This design was run with modified .lib files in place of the original ASAP7 PDK's. Gate delays, capacitances and power were changed (see the excerpt below), so these are not the results of the original ASAP7. The PDK's .lef, .gds and wire RC files are unchanged.

[src/rtl/cla_seq_addsub.sv]
// cla_seq_addsub: multi-cycle carry-lookahead adder/subtractor, one G-bit group per clock
module cla_seq_addsub #(
  parameter int W = 16,
  parameter int G = 4
) (
  input  logic         clk,
  input  logic         rst_n,
  input  logic         start,
  input  logic [W-1:0] op_a,
  input  logic [W-1:0] op_b,
  input  logic         sub,
  input  logic         cin,
  output logic         busy,
  output logic         done,
  output logic [W-1:0] sum,
  output logic         cout,
  output logic         ovf,
  output logic         zero,
  output logic         pg,
  output logic         gg
);
  localparam int NG = W / G;
  localparam int KW = NG > 1 ? $clog2(NG) : 1;
  typedef enum logic [1:0] {IDLE, RUN, DONE} state_t;
  state_t state;
  logic [W-1:0] a_r, b_r, sum_n;
  logic [KW-1:0] k;
  logic c, gg_acc, pg_acc, last, pgrp, gg_n;
  logic [G-1:0] p, g;
  logic [G:0] cc, gc;
  // every carry is a flat sum of products of the group's g/p terms and the carry-in
  function automatic logic [G:0] lookahead(input logic [G-1:0] pv, input logic [G-1:0] gv, input logic ci);
    logic [G:0] r;
    logic t;
    r = '0;
    r[0] = ci;
    for (int j = 0; j < G; j++) begin
      t = ci;
      for (int m = 0; m <= j; m++) t &= pv[m];
      r[j+1] = t;
      for (int i = 0; i <= j; i++) begin
        t = gv[i];
        for (int m = i + 1; m <= j; m++) t &= pv[m];
        r[j+1] |= t;
      end
    end
    return r;
  endfunction
  always_comb begin
    p = a_r[G*k +: G] ^ b_r[G*k +: G];
    g = a_r[G*k +: G] & b_r[G*k +: G];
    cc = lookahead(p, g, c);
    gc = lookahead(p, g, 1'b0);
    pgrp = &p;
    gg_n = gc[G] | (pgrp & gg_acc);
    sum_n = sum;
    sum_n[G*k +: G] = p ^ cc[G-1:0];
    last = k == KW'(NG - 1);
  end
  always_ff @(posedge clk) begin
    if (!rst_n) begin
      state <= IDLE;
      busy <= 1'b0;
      done <= 1'b0;
      sum <= '0;
      cout <= 1'b0;
      ovf <= 1'b0;
      zero <= 1'b0;
      pg <= 1'b0;
      gg <= 1'b0;
      k <= '0;
      c <= 1'b0;
      gg_acc <= 1'b0;
      pg_acc <= 1'b0;
      a_r <= '0;
      b_r <= '0;
    end else begin
      done <= 1'b0;
      if (state == RUN) begin
        sum <= sum_n;
        c <= cc[G];
        gg_acc <= gg_n;
        pg_acc <= pg_acc & pgrp;
        k <= k + 1'b1;
        if (last) begin
          state <= DONE;
          busy <= 1'b0;
          done <= 1'b1;
          cout <= cc[G];
          ovf <= cc[G] ^ cc[G-1];
          zero <= sum_n == '0;
          pg <= pg_acc & pgrp;
          gg <= gg_n;
        end
      end else if (start) begin
        state <= RUN;
        busy <= 1'b1;
        a_r <= op_a;
        b_r <= op_b ^ {W{sub}};
        c <= sub | cin;
        k <= '0;
        gg_acc <= 1'b0;
        pg_acc <= 1'b1;
      end else begin
        state <= IDLE;
      end
    end
  end
endmodule
[config.mk]
export PLATFORM = asap7
export DESIGN_NAME = cla_seq_addsub
export DESIGN_NICKNAME = d
export VERILOG_FILES = /design/src/rtl/cla_seq_addsub.sv
export SDC_FILE = /design/constraint.sdc
export NUM_CORES = 1
export LEC_CHECK = 0
export BC_NLDM_LIB_FILES = /design/modified/asap7sc7p5t_AO_RVT_FF_nldm_211120.lib /design/modified/asap7sc7p5t_INVBUF_RVT_FF_nldm_220122.lib /design/modified/asap7sc7p5t_OA_RVT_FF_nldm_211120.lib /design/modified/asap7sc7p5t_SIMPLE_RVT_FF_nldm_211120.lib /design/modified/asap7sc7p5t_SEQ_RVT_FF_nldm_220123.lib
export BUFFER_PORTS_ARGS = -buffer_cell BUFx2_ASAP7_75t_R
export CORE_MARGIN = 1
export CORE_UTILIZATION = 32
export CORNER = BC
export DETAILED_ROUTE_END_ITERATION = 7
export PLACE_DENSITY = 0.54
export REMOVE_ABC_BUFFERS = 1
export SLEW_MARGIN = 30
export SYNTH_ARGS = -nofsm -noshare
export SYNTH_HDL_FRONTEND = slang
export SYNTH_SLANG_ARGS = --single-unit
[constraint.sdc]
# times in ps, capacitances in fF
create_clock -name clk -period 440 [get_ports clk]
set_clock_uncertainty 15 [all_clocks]
set_input_delay 132 -clock clk [delete_from_list [all_inputs] [get_ports clk]]
set_output_delay 132 -clock clk [all_outputs]
set_load 3 [all_outputs]
[asap7_excerpts/config.mk]
# Excerpt of asap7/config.mk
# The design's config.mk overrides what is set with ?=.
export DONT_USE_CELLS          = *x1p*_ASAP7* *xp*_ASAP7*
export DONT_USE_CELLS          += SDF* ICG*
export IO_PLACER_H             ?= M4
export IO_PLACER_V             ?= M5
export PLACE_DENSITY ?= 0.60
export MIN_ROUTING_LAYER       ?= M2
export MIN_CLK_ROUTING_LAYER   ?= M4
export MAX_ROUTING_LAYER       ?= M7
[asap7_excerpts/tech.lef]
# Excerpt of asap7/lef/asap7_tech_1x_201209.lef
LAYER M2
  TYPE ROUTING ;
  DIRECTION HORIZONTAL ;
  WIDTH 0.018 ;
  PITCH 0.045 0.036 ;
END M2
LAYER M3
  TYPE ROUTING ;
  DIRECTION VERTICAL ;
  PITCH 0.036 ;
  WIDTH 0.018 ;
END M3
LAYER M4
  TYPE ROUTING ;
  DIRECTION HORIZONTAL ;
  PITCH 0.048 ;
  WIDTH 0.024 ;
END M4
LAYER M5
  TYPE ROUTING ;
  DIRECTION VERTICAL ;
  PITCH 0.048 ;
  WIDTH 0.024 ;
END M5
LAYER M6
  TYPE ROUTING ;
  DIRECTION HORIZONTAL ;
  PITCH 0.064 ;
  WIDTH 0.032 ;
END M6
LAYER M7
  TYPE ROUTING ;
  DIRECTION VERTICAL ;
  PITCH 0.064 ;
  WIDTH 0.032 ;
  TYPE ROUTING ;
  DIRECTION VERTICAL ;
END M7
# Excerpt of asap7/lef/asap7sc7p5t_28_R_1x_220121a.lef
SITE asap7sc7p5t
  CLASS CORE ;
  SIZE 0.054 BY 0.270 ;
END asap7sc7p5t
[asap7_excerpts/setRC.tcl]
# Excerpt of asap7/setRC.tcl
# kohm/um and fF/um, for estimates until the routed wires are extracted.
set_layer_rc -layer M2 -resistance 4.62311E-02 -capacitance 1.84542E-01
set_layer_rc -layer M3 -resistance 3.63251E-02 -capacitance 1.53955E-01
set_layer_rc -layer M4 -resistance 2.03083E-02 -capacitance 1.89434E-01
set_layer_rc -layer M5 -resistance 1.93005E-02 -capacitance 1.71593E-01
set_layer_rc -layer M6 -resistance 1.18619E-02 -capacitance 1.76146E-01
set_layer_rc -layer M7 -resistance 1.25311E-02 -capacitance 1.47030E-01
set_wire_rc -signal -resistance 3.23151E-02 -capacitance 1.73323E-01
set_wire_rc -clock -resistance 5.13971E-02 -capacitance 1.44549E-01
[asap7_excerpts/modified/cells.lib]
/* modified .lib: these are not the original PDK's values */
/* An excerpt, not the whole library; the values are the modified ones that the flow read. It holds,
   for a selection of cell families, the type with the most instances after synthesis of the first
   run. Some cells of the worst setup path after layout of the first run are included. Delay tables
   are given for some arcs of that path, cut to the rows and columns near its slews and loads. Where
   several tables fit an arc's edges, the slowest sets its delay; tables that set no delay on this
   path are left out. Further tables are examples, with their first few index points only. Units and
   nominal conditions, the same in each file, are given once. Everything else is left out. */
/* /design/modified/asap7sc7p5t_AO_RVT_FF_nldm_211120.lib (modified) */
library (asap7sc7p5t_AO_RVT_FF_nldm_211120) {
  delay_model : table_lookup;
  capacitive_load_unit (1,ff);
  leakage_power_unit : "1pW";
  time_unit : "1ps";
  voltage_unit : "1V";
  nom_voltage : 0.77;
  lu_table_template (delay_template_7x7_x1) {
    variable_1 : input_net_transition;
    variable_2 : total_output_net_capacitance;
  }
  cell (AO21x1_ASAP7_75t_R) {
    area : 0.08748;
    leakage_power () {
      value : 159.109;
    }
    pin (Y) {
      direction : output;
      function : "(A1 * A2) + (B)";
      timing () {
        related_pin : "A1";
        timing_sense : positive_unate;
        timing_type : combinational;
        cell_fall (delay_template_7x7_x1) {
          index_1 ("40, 80");
          index_2 ("0.72, 1.44, 2.88");
          values ( \
            "21.6926, 23.8302, 27.5389", \
            "27.4219, 29.6979, 33.3479" \
          );
        }
      }
    }
    pin (A1) {
      direction : input;
      capacitance : 0.483606;
    }
    pin (A2) {
      direction : input;
      capacitance : 0.494655;
    }
    pin (B) {
      direction : input;
      capacitance : 0.494881;
    }
  }
}
/* /design/modified/asap7sc7p5t_INVBUF_RVT_FF_nldm_220122.lib (modified) */
library (asap7sc7p5t_INVBUF_RVT_FF_nldm_211120) {
  lu_table_template (delay_template_7x7_x1) {
    variable_1 : input_net_transition;
    variable_2 : total_output_net_capacitance;
  }
  power_lut_template (power_template_7x7_x1) {
    variable_1 : input_transition_time;
    variable_2 : total_output_net_capacitance;
  }
  cell (BUFx2_ASAP7_75t_R) {
    area : 0.0729;
    leakage_power () {
      value : 177.436;
    }
    pin (Y) {
      direction : output;
      function : "A";
      timing () {
        related_pin : "A";
        timing_sense : positive_unate;
        timing_type : combinational;
        cell_rise (delay_template_7x7_x1) {
          index_1 ("5, 10, 20");
          index_2 ("1.44, 2.88, 5.76");
          values ( \
            "14.5013, 17.1148, 21.749", \
            "16.2437, 18.8505, 23.4876", \
            "19.3317, 21.9222, 26.5475" \
          );
        }
      }
      internal_power () {
        related_pin : "A";
        rise_power (power_template_7x7_x1) {
          index_1 ("5, 10");
          index_2 ("1.44, 2.88, 5.76");
          values ( \
            "0.214042, 0.22381, 0.234177", \
            "0.207635, 0.21614, 0.22601" \
          );
        }
      }
    }
    pin (A) {
      direction : input;
      capacitance : 0.490486;
    }
  }
  cell (INVx1_ASAP7_75t_R) {
    area : 0.04374;
    leakage_power () {
      value : 30.6592;
    }
    pin (Y) {
      direction : output;
      function : "!A";
      timing () {
        related_pin : "A";
        timing_sense : negative_unate;
        timing_type : combinational;
        cell_fall (delay_template_7x7_x1) {
          index_1 ("10, 20, 40, 80");
          index_2 ("0.72, 1.44, 2.88");
          values ( \
            "4.90566, 6.58747, 9.43685", \
            "6.17636, 8.43297, 11.9179", \
            "7.76135, 10.8039, 15.5163", \
            "9.63306, 13.7157, 19.9374" \
          );
        }
      }
    }
    pin (A) {
      direction : input;
      capacitance : 0.574321;
    }
  }
}
/* /design/modified/asap7sc7p5t_OA_RVT_FF_nldm_211120.lib (modified) */
library (asap7sc7p5t_OA_RVT_FF_nldm_211120) {
  lu_table_template (delay_template_7x7_x1) {
    variable_1 : input_net_transition;
    variable_2 : total_output_net_capacitance;
  }
  power_lut_template (power_template_7x7_x1) {
    variable_1 : input_transition_time;
    variable_2 : total_output_net_capacitance;
  }
  cell (OA211x2_ASAP7_75t_R) {
    area : 0.11664;
    leakage_power () {
      value : 124.153;
    }
    pin (Y) {
      direction : output;
      function : "(A1 * B * C) + (A2 * B * C)";
      timing () {
        related_pin : "C";
        timing_sense : positive_unate;
        timing_type : combinational;
        when : "(A1 * A2 * B)";
        cell_fall (delay_template_7x7_x1) {
          index_1 ("5, 10, 20");
          index_2 ("1.44, 2.88");
          values ( \
            "32.301, 35.7572", \
            "34.118, 37.5901", \
            "38.022, 41.4999" \
          );
        }
      }
      internal_power () {
        related_pin : "C";
        when : "(!A1 * A2 * B)";
        rise_power (power_template_7x7_x1) {
          index_1 ("5, 10");
          index_2 ("1.44, 2.88, 5.76");
          values ( \
            "0.212846, 0.218411, 0.226975", \
            "0.210873, 0.216249, 0.224887" \
          );
        }
      }
    }
    pin (A1) {
      direction : input;
      capacitance : 0.422109;
    }
    pin (A2) {
      direction : input;
      capacitance : 0.444927;
    }
    pin (B) {
      direction : input;
      capacitance : 0.340873;
    }
    pin (C) {
      direction : input;
      capacitance : 0.348864;
    }
  }
}
/* /design/modified/asap7sc7p5t_SIMPLE_RVT_FF_nldm_211120.lib (modified) */
library (asap7sc7p5t_SIMPLE_RVT_FF_nldm_250407) {
  lu_table_template (delay_template_7x7) {
    variable_1 : input_net_transition;
    variable_2 : total_output_net_capacitance;
  }
  cell (AND2x2_ASAP7_75t_R) {
    area : 0.08748;
    cell_leakage_power : 168.157;
    leakage_power () {
      value : 168.157;
    }
    pin (Y) {
      direction : output;
      function : "(A * B)";
    }
    pin (A) {
      direction : input;
      capacitance : 0.424145;
    }
    pin (B) {
      direction : input;
      capacitance : 0.432758;
    }
  }
  cell (AND4x1_ASAP7_75t_R) {
    area : 0.10206;
    pin (Y) {
      direction : output;
      function : "(A * B * C * D)";
      timing () {
        related_pin : "C";
        timing_sense : positive_unate;
        timing_type : combinational;
        cell_fall (delay_template_7x7) {
          index_1 ("10, 20, 40");
          index_2 ("0.72, 1.44, 2.88");
          values ( \
            "11.7731, 13.5164, 16.6628", \
            "14.355, 16.1215, 19.2892", \
            "17.9368, 19.7683, 22.9972" \
          );
        }
      }
    }
    pin (A) {
      direction : input;
      capacitance : 0.493193;
    }
    pin (B) {
      direction : input;
      capacitance : 0.460394;
    }
    pin (C) {
      direction : input;
      capacitance : 0.459083;
    }
    pin (D) {
      direction : input;
      capacitance : 0.472542;
    }
  }
  cell (FAx1_ASAP7_75t_R) {
    area : 0.20412;
    pin (CON) {
      direction : output;
      function : "(!A * !B) + (!A * !CI) + (!B * !CI)";
    }
    pin (SN) {
      direction : output;
      function : "(A * B * !CI) + (A * !B * CI) + (!A * B * CI) + (!A * !B * !CI)";
      timing () {
        related_pin : "A";
        timing_sense : positive_unate;
        timing_type : combinational;
        when : "(B * !CI)";
        cell_fall (delay_template_7x7) {
          index_1 ("5, 10, 20");
          index_2 ("1.44, 2.88, 5.76");
          values ( \
            "35.2382, 52.8089, 87.7537", \
            "36.5727, 54.1695, 89.1222", \
            "38.9246, 56.582, 91.569" \
          );
        }
      }
    }
    pin (A) {
      direction : input;
      capacitance : 2.14544;
    }
    pin (B) {
      direction : input;
      capacitance : 2.35408;
    }
    pin (CI) {
      direction : input;
      capacitance : 1.73385;
    }
  }
  cell (MAJx2_ASAP7_75t_R) {
    area : 0.13122;
    cell_leakage_power : 210.489;
    leakage_power () {
      value : 210.489;
    }
    pin (Y) {
      direction : output;
      function : "(A * B) + (A * C) + (B * C)";
      timing () {
        related_pin : "C";
        timing_sense : positive_unate;
        timing_type : combinational;
        when : "(!A * B)";
        cell_fall (delay_template_7x7) {
          index_1 ("5, 10, 20");
          index_2 ("1.44, 2.88");
          values ( \
            "19.0891, 21.5833", \
            "20.416, 22.908", \
            "22.8096, 25.2963" \
          );
        }
      }
    }
    pin (A) {
      direction : input;
      capacitance : 0.693093;
    }
    pin (B) {
      direction : input;
      capacitance : 1.31323;
    }
    pin (C) {
      direction : input;
      capacitance : 1.13091;
    }
  }
  cell (NAND2x1_ASAP7_75t_R) {
    area : 0.08748;
    cell_leakage_power : 152.618;
    leakage_power () {
      value : 152.618;
    }
    pin (Y) {
      direction : output;
      function : "(!A) + (!B)";
      timing () {
        related_pin : "A";
        timing_sense : negative_unate;
        timing_type : combinational;
        cell_rise (delay_template_7x7) {
          index_1 ("5, 10, 20");
          index_2 ("0.72, 1.44, 2.88");
          values ( \
            "5.42846, 6.83004, 9.55451", \
            "6.57579, 7.98574, 10.7288", \
            "8.60601, 10.2836, 13.1348" \
          );
        }
      }
    }
    pin (A) {
      direction : input;
      capacitance : 0.960292;
    }
    pin (B) {
      direction : input;
      capacitance : 0.961689;
    }
  }
  cell (NOR2x1_ASAP7_75t_R) {
    area : 0.08748;
    cell_leakage_power : 86.2411;
    leakage_power () {
      value : 86.2411;
    }
    pin (Y) {
      direction : output;
      function : "(!A * !B)";
      timing () {
        related_pin : "A";
        timing_sense : negative_unate;
        timing_type : combinational;
        cell_rise (delay_template_7x7) {
          index_1 ("5, 10, 20");
          index_2 ("0.72, 1.44, 2.88");
          values ( \
            "5.83477, 7.45926, 10.6366", \
            "6.88282, 8.55916, 11.7524", \
            "8.23304, 10.2317, 13.7799" \
          );
        }
      }
    }
    pin (A) {
      direction : input;
      capacitance : 0.827974;
    }
    pin (B) {
      direction : input;
      capacitance : 0.839184;
    }
  }
  cell (OR3x1_ASAP7_75t_R) {
    area : 0.08748;
    cell_leakage_power : 143.429;
    leakage_power () {
      value : 143.429;
    }
    pin (Y) {
      direction : output;
      function : "(A) + (B) + (C)";
      timing () {
        related_pin : "A";
        timing_sense : positive_unate;
        timing_type : combinational;
        cell_rise (delay_template_7x7) {
          index_1 ("5, 10");
          index_2 ("0.72, 1.44");
          values ( \
            "6.98987, 8.44627", \
            "7.97454, 9.43278" \
          );
        }
      }
    }
    pin (A) {
      direction : input;
      capacitance : 0.673306;
    }
    pin (B) {
      direction : input;
      capacitance : 0.631583;
    }
    pin (C) {
      direction : input;
      capacitance : 0.665656;
    }
  }
  cell (XOR2x2_ASAP7_75t_R) {
    area : 0.16038;
    cell_leakage_power : 214.499;
    leakage_power () {
      value : 214.499;
    }
    pin (Y) {
      direction : output;
      function : "(A * !B) + (!A * B)";
      timing () {
        related_pin : "A";
        timing_sense : non_unate;
        timing_type : combinational;
        cell_rise (delay_template_7x7) {
          index_1 ("5, 10");
          index_2 ("1.44, 2.88, 5.76");
          values ( \
            "30.0428, 33.4051, 39.1287", \
            "31.9511, 35.3188, 41.0413" \
          );
        }
      }
    }
    pin (A) {
      direction : input;
      capacitance : 0.756828;
    }
    pin (B) {
      direction : input;
      capacitance : 0.822122;
    }
  }
}
/* /design/modified/asap7sc7p5t_SEQ_RVT_FF_nldm_220123.lib (modified) */
library (asap7sc7p5t_SEQ_RVT_FF_nldm_220123) {
  lu_table_template (delay_template_7x7) {
    variable_1 : input_net_transition;
    variable_2 : total_output_net_capacitance;
  }
  power_lut_template (passive_power_template_7x1) {
    variable_1 : input_transition_time;
  }
  cell (DFFHQNx1_ASAP7_75t_R) {
    area : 0.2916;
    leakage_power () {
      value : 251.666;
    }
    pin (QN) {
      direction : output;
      function : "IQN";
      timing () {
        related_pin : "CLK";
        timing_sense : non_unate;
        timing_type : rising_edge;
        cell_fall (delay_template_7x7) {
          index_1 ("10, 20, 40");
          index_2 ("5.76, 11.52, 23.04, 46.08");
          values ( \
            "48.3172, 62.0467, 87.4113, 137.09", \
            "50.8401, 64.5978, 89.9353, 139.614", \
            "54.4854, 68.2334, 93.5831, 143.262" \
          );
        }
      }
    }
    pin (CLK) {
      direction : input;
      capacitance : 0.51679;
      internal_power () {
        when : "(!D * !QN)";
        fall_power (passive_power_template_7x1) {
          index_1 ("5, 10");
          values ( \
            "0.817531, 0.810932" \
          );
        }
      }
    }
    pin (D) {
      direction : input;
      capacitance : 0.615136;
    }
    ff (IQN,IQNN) {
      clocked_on : "CLK";
      next_state : "!D";
    }
  }
}
# results with the modified .lib
Cells and area after synthesis of the first run, for the excerpt's cell types
{"cell": "BUFx2", "n": 65, "total_area_um2": 4.738}
{"cell": "DFFHQNx1", "n": 62, "total_area_um2": 18.079}
{"cell": "NAND2x1", "n": 52, "total_area_um2": 4.549}
{"cell": "OA211x2", "n": 51, "total_area_um2": 5.949}
{"cell": "INVx1", "n": 42, "total_area_um2": 1.837}
{"cell": "XOR2x2", "n": 18, "total_area_um2": 2.887}
{"cell": "AO21x1", "n": 18, "total_area_um2": 1.575}
{"cell": "AND2x2", "n": 17, "total_area_um2": 1.487}
{"cell": "MAJx2", "n": 5, "total_area_um2": 0.656}
{"cell": "NOR2x1", "n": 5, "total_area_um2": 0.437}
{"cell": "FAx1", "n": 3, "total_area_um2": 0.612}
{"cell": "AND4x1", "n": 3, "total_area_um2": 0.306}
{"cell": "OR3x1", "n": 3, "total_area_um2": 0.262}
{"cell": "other types (19)", "n": 61, "total_area_um2": 8.369}
{"cell": "total", "n": 405, "total_area_um2": 51.744}

Cell delays on the worst setup path of the routed design of the first run
With extracted wires. A load is pins plus wire; the timer also models wire resistance, so a delay can differ from the table's value at that load.
{"block": "layout_launch", "path_type": "flip-flop to flip-flop", "launch_clk_at_ps": 51.6}
{"cell": "DFFHQNx1", "arc": "CLK to QN", "edge_in_out": "rise to fall", "input_wire_delay_ps": 0.0, "input_slew_ps": 18.5, "fanout": 19, "output_load_fF": 14.16, "cell_delay_ps": 69.3, "t_out_ps": 120.8}
{"cell": "INVx2", "arc": "A to Y", "edge_in_out": "fall to rise", "input_wire_delay_ps": 1.4, "input_slew_ps": 76.2, "fanout": 23, "output_load_fF": 18.75, "cell_delay_ps": 41.4, "t_out_ps": 163.6}
{"cell": "OAI21x1", "arc": "A2 to Y", "edge_in_out": "rise to fall", "input_wire_delay_ps": 2.0, "input_slew_ps": 62.2, "fanout": 1, "output_load_fF": 0.56, "cell_delay_ps": 12.8, "t_out_ps": 178.4}
{"cell": "AO21x1", "arc": "A2 to Y", "edge_in_out": "fall to fall", "input_wire_delay_ps": 0.0, "input_slew_ps": 17.0, "fanout": 4, "output_load_fF": 4.99, "cell_delay_ps": 26.0, "t_out_ps": 204.4}
{"cell": "MAJx2", "arc": "B to Y", "edge_in_out": "fall to fall", "input_wire_delay_ps": 0.6, "input_slew_ps": 27.8, "fanout": 1, "output_load_fF": 1.19, "cell_delay_ps": 26.0, "t_out_ps": 231.0}
{"cell": "MAJx2", "arc": "C to Y", "edge_in_out": "fall to fall", "input_wire_delay_ps": 0.1, "input_slew_ps": 8.0, "fanout": 1, "output_load_fF": 2.58, "cell_delay_ps": 21.6, "t_out_ps": 252.7}
{"cell": "FAx1", "arc": "A to CON", "edge_in_out": "fall to rise", "input_wire_delay_ps": 0.5, "input_slew_ps": 12.0, "fanout": 2, "output_load_fF": 1.47, "cell_delay_ps": 19.4, "t_out_ps": 272.7}
{"cell": "INVx1", "arc": "A to Y", "edge_in_out": "rise to fall", "input_wire_delay_ps": 0.1, "input_slew_ps": 31.1, "fanout": 1, "output_load_fF": 2.18, "cell_delay_ps": 11.9, "t_out_ps": 284.6}
{"cell": "FAx1", "arc": "A to SN", "edge_in_out": "fall to fall", "input_wire_delay_ps": 0.1, "input_slew_ps": 15.1, "fanout": 5, "output_load_fF": 2.92, "cell_delay_ps": 55.1, "t_out_ps": 339.8}
{"cell": "AO21x1", "arc": "A1 to Y", "edge_in_out": "fall to fall", "input_wire_delay_ps": 0.4, "input_slew_ps": 60.1, "fanout": 1, "output_load_fF": 0.67, "cell_delay_ps": 24.4, "t_out_ps": 364.5}
{"cell": "AO21x1", "arc": "A2 to Y", "edge_in_out": "fall to fall", "input_wire_delay_ps": 0.1, "input_slew_ps": 7.7, "fanout": 1, "output_load_fF": 0.51, "cell_delay_ps": 13.0, "t_out_ps": 377.6}
{"cell": "OA211x2", "arc": "C to Y", "edge_in_out": "fall to fall", "input_wire_delay_ps": 0.0, "input_slew_ps": 6.0, "fanout": 1, "output_load_fF": 0.63, "cell_delay_ps": 30.7, "t_out_ps": 408.3}
{"cell": "AND4x1", "arc": "C to Y", "edge_in_out": "fall to fall", "input_wire_delay_ps": 0.1, "input_slew_ps": 10.8, "fanout": 1, "output_load_fF": 0.97, "cell_delay_ps": 12.6, "t_out_ps": 420.9}
{"cell": "AO31x2", "arc": "A2 to Y", "edge_in_out": "fall to fall", "input_wire_delay_ps": 0.1, "input_slew_ps": 6.7, "fanout": 1, "output_load_fF": 0.68, "cell_delay_ps": 12.6, "t_out_ps": 433.6}
{"block": "layout_path_end", "arrival_time_ps": 433.7, "required_ps": 475.4, "setup_slack_ps": 41.8}

# results with the modified .lib
==> metrics.md, run 1 <==
| Metric | Value |
|---|---|
| RR Startpoint | `k[0]` |
| CTS Hold Bufs | `0` |
| Total CTS buffers | `9` |
| Worst-case reg-to-reg path depth | `13` |
| Final Max Tran Viols | `0` |
| Hpwl dp | `between 600 and 700 um` |
| Final Non-Filler Cells | `507` |
| Register area share after synthesis | `0.349` |
| First-pass GRT wire length | `1.50 mm` |
| Cell Area, Synth | `between 50 and 60 um2` |
| DR iter-0 viols | `slightly below 90` |
| Crit path largest cell delay | `69 ps` |
| Grt total ovfl | `0` |
| Crit path DAT | `around 430 ps` |
| Reg2Reg Setup Slack | `approximately 42 ps` |
| Distinct cell type count after synthesis | `32` |
| Critical path class | `flop to flop` |
| Crit end category | `flop` |
| Crit path time final | `398 ps` |
| VDD IR max | `between 0.002 and 0.0025 V` |
| GRT Total Usage | `0.0556` |
| Latest clock arrival within the worst-skew pair | `slightly above 50 ps` |
| Total number of vias | `roughly 3200` |
| # IOs | `60` |
| Yosys warning count | `1` |
| Num Clock Sinks | `62` |
| CTS H-tree depth | `3` |
| Worst R2R End | `zero` |
| Endpoints failing hold | `0` |
| N_diodes | `0` |
| RSZ-0062 raised after global routing | `false` |
| Cells after DPL | `around 500` |
| Synth Register Bits | `a little over 60` |
| Routed WL per cell | `~1.8 um` |
| Post-Route WL | `just over 900 um` |
| Setup bufs post-CTS | `0` |
| Crit-path slowest cell | `DFFHQNx1` |
| Slew margin rel. | `0.649` |
| Worst-margin pin slew | `approximately 110 ps` |
| Vias per cell | `roughly 6.4` |
| Final setup TNS | `0 ps` |
| Largest family of logic cells by synthesized area | `compound AO/OA/AOI/OAI gates` |
| Die Y | `approximately 15 um` |
| CTS tree | `done` |
| XOR/XNOR share of the synthesized area | `0.0657` |
| Worst hold path endpoint | `busy` |
| Leakage | `approximately 58 nW` |
| Setup-failing EPs final | `0` |
| Synthesized area per cell | `between 0.1 and 0.15 um2` |
| Compound-cell area share of the yosys netlist | `0.258` |
| Adder-cell share of the synthesized area | `0.0245` |
| Storage cell area | `between 15 and 20 um2` |
| Power per cell area | `a little under 10000 nW/um2` |
| Nets | `450` |
| Max Cap Violations | `0` |
| Die area | `between 200 and 250 um2` |
| First-pass detailed-route iteration total | `2` |
| Filler Cells Inserted | `787` |
| Critical Path Start Type | `flop` |
| Largest net degree at the start of global routing | `40` |
| Fmax | `around 2500 MHz` |
| Layout cell share with drive strength beyond 1 | `0.453` |
| Crit-path max FO | `23` |
| Clock transition at path regs | `approximately 19 ps` |
| Synth Instances | `approximately 410` |
| Area of the multi-input gates | `~26 um2` |
| PnR worst setup slack | `~42 ps` |
| Vias in the first global route | `between 3000 and 4000` |
| CTS max path bufs | `2` |
| CP most frequent cell | `AO21x1` |
| Critical path required time | `~480 ps` |
| DR DRC count | `0` |
| Die width | `~15 um` |
| Pre-CTS setup slack | `roughly 44 ps` |
| Critical path cell sequence | `INVx2 > OAI21x1 > AO21x1 > MAJx2 > MAJx2 > FAx1 > INVx1 > FAx1 > AO21x1 > AO21x1 > OA211x2 > AND4x1 > AO31x2` |
| Initial Util | `0.328` |
| Cell row count | `46` |
| Simple-Gate Fraction of Synth Area | `0.157` |
| Layout area overhead | `6.85%` |
| Final RePlAce weighted congestion | `between 0.5 and 0.6` |
| HP Start | `busy` |
| Hold Path Stages | `1` |
| Status | `finished clean` |
| Post_cts resized | `0` |
| Hold Path Class | `flop to flop` |
| Core area | `158 um2` |
| Routed Antenna Nets | `0` |
| Number of buffers added on ports | `~60` |
| Root Buffer | `BUFx4` |
| Tcrit/Tclk final | `0.905` |
stage by stage:
step / hold slack [ps] / util / power (mW) / cell area (um2)
after floorplan: 16.2 / - / 0.377 / 46.1
after global placement: 17.6 / 0.341 / 0.402 / 53.8
after detailed placement: 17.9 / 0.341 / 0.403 / 53.8
after CTS: 18.1 / 0.351 / 0.537 / 55.3
after global routing: 19.7 / 0.351 / 0.550 / 55.3
final: 17.5 / 0.351 / 0.533 / 55.3
worst max-delay path by stage:
stage / from / to / slack (ps) / depth (start not counted)
3_3_place_gp: k[0] / zero / 51 / 13
5_1_grt: k[0] / zero / 24 / 13
2_1_floorplan: k[1] / zero / 43 / 13
6_report: k[0] / zero / 42 / 13
4_1_cts: k[0] / zero / 43 / 13
3_5_place_dp: k[0] / zero / 44 / 13
logic make-up (layout without fill, tap and decap cells):
family          count (synthesis)  count (layout)
compound gates                107             107
xor+xnor                       21              21
fa+ha+maj                       8               8
buf+inv                       115             125
flops                          62              62
simple gates                   92              92
layout by cell type (no fill, tap or decap), drive strengths merged, types with 2 or more instances in the layout:
cell type	n
MAJ	5
OAI21	3
AO221	3
NOR2	5
BUF	75
AO22	7
INV	50
OR2	2
OA211	51
AND4	3
AOI211	3
AO21	18
XOR2	20
FA	3
AO32	4
DFFHQN	62
AND2	17
NAND2	52
AND3	9
AOI21	6
AO211	8
OR3	3
OA21	2
routing by layer:
metal / vias to the layer above / wire length [um] / GRT usage
M7: - / 0 / 0
M6: 0 / 0 / 0
M5: 0 / 40 / 0.0207
M4: 38 / 71 / 0.0259
M3: 126 / 414 / 0.0984
M2: 1747 / 408 / 0.129
M1: 1321 / - / -
worst max-delay path, delay by kind of cell, from the launching register on:
| kind | cells | cell delay (ps) |
|---|---|---|
| AO/OA/AOI/OAI | 6 | 120 |
| AND/OR/NAND/NOR | 1 | 13 |
| flip-flops | 1 | 69 |
| buffers and inverters | 2 | 53 |
| adder cells (fa/ha/maj) | 4 | 122 |
layout make-up:
class                           count  share of cell area
Clock buffer                        9              0.0166
Clock inverter                      7              0.0105
Inverter                           43              0.0343
Multi-Input combinational cell    228               0.473
Sequential cell                    62               0.327
Tap cell                           92              0.0485
Timing Repair Buffer               66              0.0899
Yosys cell counts:
master	instances	area share
AND4x1	3	0.0059
BUFx4f	1	0.0023
AND3x1	9	0.015
OR3x1	3	0.0051
AND5x1	1	0.0023
XOR2x2	18	0.056
AO21x1	18	0.030
OA21x2	2	0.0039
NOR2x1	5	0.0085
INVx2	1	0.0011
AOI22x1	1	0.0028
OAI21x1	3	0.0068
BUFx2	65	0.092
AO221x1	3	0.0085
AOI21x1	6	0.014
BUFx6f	4	0.011
DFFHQNx1	62	0.35
AND2x2	17	0.029
OR2x2	2	0.0034
AOI211x1	3	0.010
BUFx3	2	0.0034
AO31x2	1	0.0045
AO22x1	7	0.018
INVx1	42	0.036
XNOR2x2	1	0.0031
MAJx2	5	0.013
XOR2x1	2	0.0068
AO211x2	8	0.036
AO32x1	4	0.0090
FAx1	3	0.012
OA211x2	51	0.11
NAND2x1	52	0.088
report_power, final:
part / total, mW / leakage, nW / internal, mW / switching (mW)
registers: 0.267 / 16.8 / 0.256 / 0.0112
logic: 0.127 / 39.0 / 0.0680 / 0.0585
clock network: 0.139 / 1.80 / 0.0564 / 0.0829
registers in the layout, indices dropped and copies added, names as in the netlist:
name and cells:
sum 16, c 1, gg_acc 1, b_r 16, cout 1, pg 1
state 2, k 2, done 1, ovf 1, zero 1, pg_acc 1
a_r 16, busy 1, gg 1
(Power assumes the default switching activity.)
==> run 2: changes to the inputs <==
--- a/config.mk
+++ b/config.mk
@@ -7,7 +7,6 @@
 export LEC_CHECK = 0
 export BC_NLDM_LIB_FILES = /design/modified/asap7sc7p5t_AO_RVT_FF_nldm_211120.lib /design/modified/asap7sc7p5t_INVBUF_RVT_FF_nldm_220122.lib /design/modified/asap7sc7p5t_OA_RVT_FF_nldm_211120.lib /design/modified/asap7sc7p5t_SIMPLE_RVT_FF_nldm_211120.lib /design/modified/asap7sc7p5t_SEQ_RVT_FF_nldm_220123.lib
 export BUFFER_PORTS_ARGS = -buffer_cell BUFx2_ASAP7_75t_R
-export CORE_MARGIN = 1
 export CORE_UTILIZATION = 32
 export CORNER = BC
 export DETAILED_ROUTE_END_ITERATION = 7
==> constraint.sdc (replaced) <==
# times in ps, capacitances in fF
create_clock -name clk -period 395 [get_ports clk]
set_clock_uncertainty 15 [all_clocks]
set_input_delay 118.5 -clock clk [delete_from_list [all_inputs] [get_ports clk]]
set_output_delay 118.5 -clock clk [all_outputs]
set_load 3 [all_outputs]
# results with the modified .lib
==> run 2 against run 1 <==
Net effect: critical path depth fell by 1; sequential power rose by 11%; highest routed layer unchanged; worst setup slack improved by 6.0 ps; maximum frequency rose by 15%; design area rose by 0.47%; register-to-register slack improved by 6 ps; global-route usage fell by 0.096 points; count of clock-buffer cells in the layout rose by 2; power rose by 12%.
==> metrics.md, run 2 (synthesis results as in run 1) <==
| Metric | Value |
|---|---|
| Status | `finished clean` |
| Routed Antenna Nets | `0` |
| Final Non-Filler Cells | `around 500` |
| Vias in the first global route | `around 3100` |
| CTS max path bufs | `2` |
| Setup-failing EPs final | `0` |
| Crit path time final | `347 ps` |
| Root Buffer | `BUFx4` |
| Reg2Reg Setup Slack | `roughly 48 ps` |
| Pre-CTS setup slack | `roughly 48 ps` |
| Vias per cell | `approximately 6.4` |
| Post-Route WL | `~920 um` |
| Max Cap Violations | `0` |
| Core area | `roughly 160 um2` |
| VDD IR max | `just under 0.002 V` |
| Grt total ovfl | `0` |
| Crit end category | `flop` |
| Power per cell area | `roughly 11000 nW/um2` |
| Cells after DPL | `around 490` |
| Setup bufs post-CTS | `0` |
| Nets | `between 400 and 500` |
| CTS tree | `done` |
| Crit-path max FO | `12` |
| RSZ-0062 raised after global routing | `false` |
| Die area | `217 um2` |
| DR DRC count | `0` |
| Critical path required time | `~430 ps` |
| Die width | `14.7 um` |
| Cell row count | `between 40 and 50` |
| Area of the multi-input gates | `approximately 26 um2` |
| Initial Util | `0.328` |
| Layout cell share with drive strength beyond 1 | `0.457` |
| Total CTS buffers | `9` |
| GRT Total Usage | `0.0546` |
| CTS H-tree depth | `3` |
| N_diodes | `0` |
| CTS Hold Bufs | `0` |
| Commonest cells after routing, fill and taps aside | `DFFHQNx1 (62), BUFx2 (59), NAND2x1 (52)` |
| Tcrit/Tclk final | `0.879` |
| Hold Path Stages | `1` |
| Critical path class | `flop to flop` |
| Cell area after layout | `about 56 um2` |
| DR iter-0 viols | `38` |
| Critical Path Start Type | `flop` |
| Final RePlAce weighted congestion | `0.526` |
| Routed WL per cell | `about 1.8 um` |
| Worst-case reg-to-reg path depth | `12` |
| Slew margin rel. | `0.739` |
| Crit path DAT | `about 380 ps` |
| First-pass detailed-route iteration total | `3` |
| Storage cell area | `18.1 um2` |
| Hpwl dp | `between 600 and 700 um` |
| Filler Cells Inserted | `between 700 and 800` |
| PnR worst setup slack | `between 40 and 50 ps` |
| Clock transition at path regs | `17 ps` |
| Area post-placement | `54.0 um2` |
| Number of buffers added on ports | `about 60` |
| Post_cts resized | `0` |
| Latest clock arrival within the worst-skew pair | `around 52 ps` |
| Fmax | `around 2900 MHz` |
| # IOs | `60` |
| Layout area overhead | `7.36%` |
| Die Y | `between 10 and 15 um` |
| Hold Path Class | `flop to flop` |
| Num Clock Sinks | `62` |
| Final setup TNS | `0 ps` |
| Final Max Tran Viols | `0` |
| Leakage | `slightly below 60 nW` |
| Largest net degree at the start of global routing | `49` |
| Leading registers by flop count | `a_r x16, b_r x16, sum x16` |
| Endpoints failing hold | `0` |
| Worst-margin pin slew | `around 83 ps` |
| First-pass GRT wire length | `approximately 1.5 mm` |
| Most common cell after layout, fill and taps aside | `DFFHQNx1` |
| Total number of vias | `approximately 3300` |
[run 2: cell types whose count changed in the layout (fill, tap and decap cells not counted)]
| cell | before | now |
|---|---|---|
| BUFx3 | 6 | 9 |
| BUFx4 | 9 | 11 |
| INVx5 | 2 | 0 |
[run 2: critical path, cell delays in order (launching register included)]
cell	delay [ps]
DFFHQNx1	58
OA211x2	40
AO21x1	25
MAJx2	26
MAJx2	21
FAx1	19
INVx1	12
FAx1	43
AO21x1	19
AO21x1	13
OA211x2	30
AND4x1	13
AO31x2	13
[run 2: stage by stage]
| step | hold slack (ps) | power, mW | util |
|---|---|---|---|
| 2_1_floorplan | 16.2 | 0.420 | - |
| 3_3_place_gp | 17.6 | 0.451 | 0.343 |
| 3_5_place_dp | 18.4 | 0.451 | 0.343 |
| 4_1_cts | 18.6 | 0.603 | 0.352 |
| 5_1_grt | 20.1 | 0.616 | 0.352 |
| 6_report | 18.0 | 0.597 | 0.352 |
[run 2: worst paths after layout]
check             from  endpoint
setup reg to reg  k[0]      zero
setup / recovery  k[0]      zero
hold reg to reg   busy      busy
hold / removal    busy      busy
[run 2: layer usage]
metal  vias up  global-route usage  wire, um
M1        1328                   -         -
M2        1757               0.130       411
M3         149              0.0945       401
M4          34              0.0259        73
M5           0              0.0193        36
M6           0                   0         0
M7           -                   0         0
[run 2: area by class of cell]
class                           count  area share
Clock inverter                      5     0.00682
Multi-Input combinational cell    228       0.471
Sequential cell                    62       0.325
Timing Repair Buffer               69      0.0942
Inverter                           43      0.0341
Clock buffer                       11      0.0202
Tap cell                           92      0.0483
[run 2: power breakdown]
part           leakage (nW)  switching [mW]  internal [mW]
clock network          1.95          0.0863         0.0696
registers              16.8          0.0119          0.285
logic                  39.5          0.0659         0.0778
total                  58.3           0.164          0.433
==> run 3: changes to the inputs <==
--- a/config.mk
+++ b/config.mk
@@ -6,11 +6,12 @@
 export NUM_CORES = 1
 export LEC_CHECK = 0
 export BC_NLDM_LIB_FILES = /design/modified/asap7sc7p5t_AO_RVT_FF_nldm_211120.lib /design/modified/asap7sc7p5t_INVBUF_RVT_FF_nldm_220122.lib /design/modified/asap7sc7p5t_OA_RVT_FF_nldm_211120.lib /design/modified/asap7sc7p5t_SIMPLE_RVT_FF_nldm_211120.lib /design/modified/asap7sc7p5t_SEQ_RVT_FF_nldm_220123.lib
-export BUFFER_PORTS_ARGS = -buffer_cell BUFx2_ASAP7_75t_R
 export CORE_UTILIZATION = 32
 export CORNER = BC
 export DETAILED_ROUTE_END_ITERATION = 7
-export PLACE_DENSITY = 0.54
+export DONT_BUFFER_PORTS = 1
+export HOLD_SLACK_MARGIN = 8.0
+export PLACE_DENSITY = 0.5
 export REMOVE_ABC_BUFFERS = 1
 export SLEW_MARGIN = 30
 export SYNTH_ARGS = -nofsm -noshare
# results with the modified .lib
==> run 3 against run 2 <==
Net effect: first-iteration DRC count grew to 3.3 times the previous value; sequential power is essentially flat; die area unchanged; global-route usage up 0.27 points; sequential share of layout area grew 2.8 points; count of clock-buffer cells in the layout stayed put; maximum frequency fell by 0.84%; via count is 6.1% lower; power fell by 1.8%; highest routed layer unchanged.
==> metrics.md, run 3 (synthesis results as in run 1) <==
| Metric | Value |
|---|---|
| # IOs | `60` |
| Commonest cells after routing, fill and taps aside | `DFFHQNx1 (62), NAND2x1 (52), OA211x2 (51)` |
| Nets | `392` |
| Storage cell area | `about 18 um2` |
| Cell row count | `46` |
| Max Cap Violations | `0` |
| Critical path launch point | `k[0]` |
| Crit path largest cell delay | `57 ps` |
| Crit-path max FO | `19` |
| Total number of vias | `roughly 3100` |
| Setup-failing EPs final | `0` |
| Area of the multi-input gates | `about 26 um2` |
| First-pass GRT wire length | `around 1.5 mm` |
| Number of buffers added on ports | `0` |
| Pwr Total | `slightly below 0.6 mW` |
| Post_cts resized | `0` |
| Clock transition at path regs | `about 17 ps` |
| Final Max Tran Viols | `0` |
| Tcrit/Tclk final | `0.887` |
| Setup bufs post-CTS | `0` |
| GRT Total Usage | `0.0573` |
| Core area | `around 160 um2` |
| Crit end category | `flop` |
| Latest clock arrival within the worst-skew pair | `52 ps` |
| Critical Path Sink | `zero` |
| Endpoints failing hold | `0` |
| Routed WL per cell | `approximately 2.1 um` |
| Final RePlAce weighted congestion | `about 0.5` |
| Critical Path Start Type | `flop` |
| Vias in the first global route | `2895` |
| Largest net degree at the start of global routing | `54` |
| Worst R2R End | `zero` |
| Most common cell after layout, fill and taps aside | `DFFHQNx1` |
| Grt total ovfl | `0` |
| Critical path required time | `~430 ps` |
| CTS Hold Bufs | `0` |
| DR iter-0 viols | `127` |
| Root Buffer | `BUFx4` |
| CP most frequent cell | `AO21x1` |
| Pre-CTS setup slack | `approximately 44 ps` |
| Critical path class | `flop to flop` |
| Post-Route WL | `~960 um` |
| VDD IR max | `between 0.0015 and 0.002 V` |
| Area post-placement | `between 40 and 50 um2` |
| Num Clock Sinks | `62` |
| Hpwl dp | `between 600 and 700 um` |
| Vias per cell | `6.84` |
| PnR worst setup slack | `44.8 ps` |
| Fmax | `2860 MHz` |
| Leakage | `between 50 and 60 nW` |
| Total CTS buffers | `9` |
| CTS max path bufs | `2` |
| Worst-margin pin slew | `60.5 ps` |
| Die width | `about 15 um` |
| Initial Util | `0.328` |
| Routed Antenna Nets | `0` |
| N_diodes | `0` |
| Slew margin rel. | `0.811` |
| Die Y | `14.7 um` |
| RR Startpoint | `k[0]` |
| Crit path time final | `350 ps` |
| Die area | `217 um2` |
| Critical path cell sequence | `BUFx3 > NAND2x1 > OA211x2 > AO21x1 > MAJx2 > FAx1 > INVx1 > FAx1 > AO21x1 > AO21x1 > OA211x2 > AND4x1 > AO31x2` |
| Crit-path slowest cell | `DFFHQNx1` |
| DR DRC count | `0` |
| CTS H-tree depth | `3` |
| Status | `finished clean` |
| Reg2Reg Setup Slack | `approximately 45 ps` |
| First-pass detailed-route iteration total | `4` |
| Final setup TNS | `0 ps` |
| Layout area overhead | `-1.18%` |
| CTS tree | `done` |
| Worst-case reg-to-reg path depth | `13` |
| Filler Cells Inserted | `just under 800` |
| Layout cell share with drive strength beyond 1 | `0.364` |
| Cell area after layout | `between 50 and 60 um2` |
| RSZ-0062 raised after global routing | `false` |
| Leading registers by flop count | `a_r x16, b_r x16, sum x16` |
| Hold Path Class | `flop to flop` |
| Power per cell area | `11500 nW/um2` |
| Crit path DAT | `between 300 and 400 ps` |
## run 3: changes by cell type in the layout (fill, tap and decap cells not counted), sizes merged
cell	delta
BUF	-61
## run 3: metal layers
layer,wire (um),GRT usage,up-vias
M1,-,-,1206
M4,88,0.0306,40
M3,415,0.0978,140
M7,0,0,-
M5,41,0.0234,0
M6,0,0,0
M2,415,0.132,1684
## run 3: area by class of cell
class / instances / area share
repair buffers: 8 / 0.0160
well taps: 92 / 0.0525
inverters: 43 / 0.0371
multi-input cells: 228 / 0.512
flip-flops and latches: 62 / 0.354
clock buffers: 11 / 0.0220
clock inverters: 5 / 0.00741
## run 3: worst min path at each step
stage / startpoint / end / slack, ps / cells past startpoint
6_report: busy / busy / 18 / 1
5_1_grt: busy / busy / 19 / 1
4_1_cts: busy / busy / 18 / 1
3_5_place_dp: busy / busy / 18 / 1
3_3_place_gp: busy / busy / 18 / 1
2_1_floorplan: busy / busy / 16 / 1
## run 3: critical path, delay by kind of cell, from the launching register on
family	cells	cell delay (ps)
buffers and inverters	2	46
AO/OA/AOI/OAI	6	124
adder cells (fa/ha/maj)	3	87
AND/OR/NAND/NOR	2	18
flip-flops	1	57
## run 3: per-stage QoR
step / hold slack (ps) / utilization / std cells
after floorplan: 16.2 / - / 333
after global placement: 17.7 / 0.315 / 433
after detailed placement: 17.9 / 0.315 / 433
after CTS: 18.1 / 0.324 / 449
after global routing: 19.4 / 0.324 / 449
final: 18.0 / 0.324 / 449
## run 3: power breakdown
group,total [mW],leakage [nW],switching [mW],internal (mW)
sequential,0.297,16.8,0.0118,0.285
clock,0.159,1.95,0.0887,0.0699
combinational,0.131,33.1,0.0611,0.0694
total,0.586,51.9,0.162,0.425
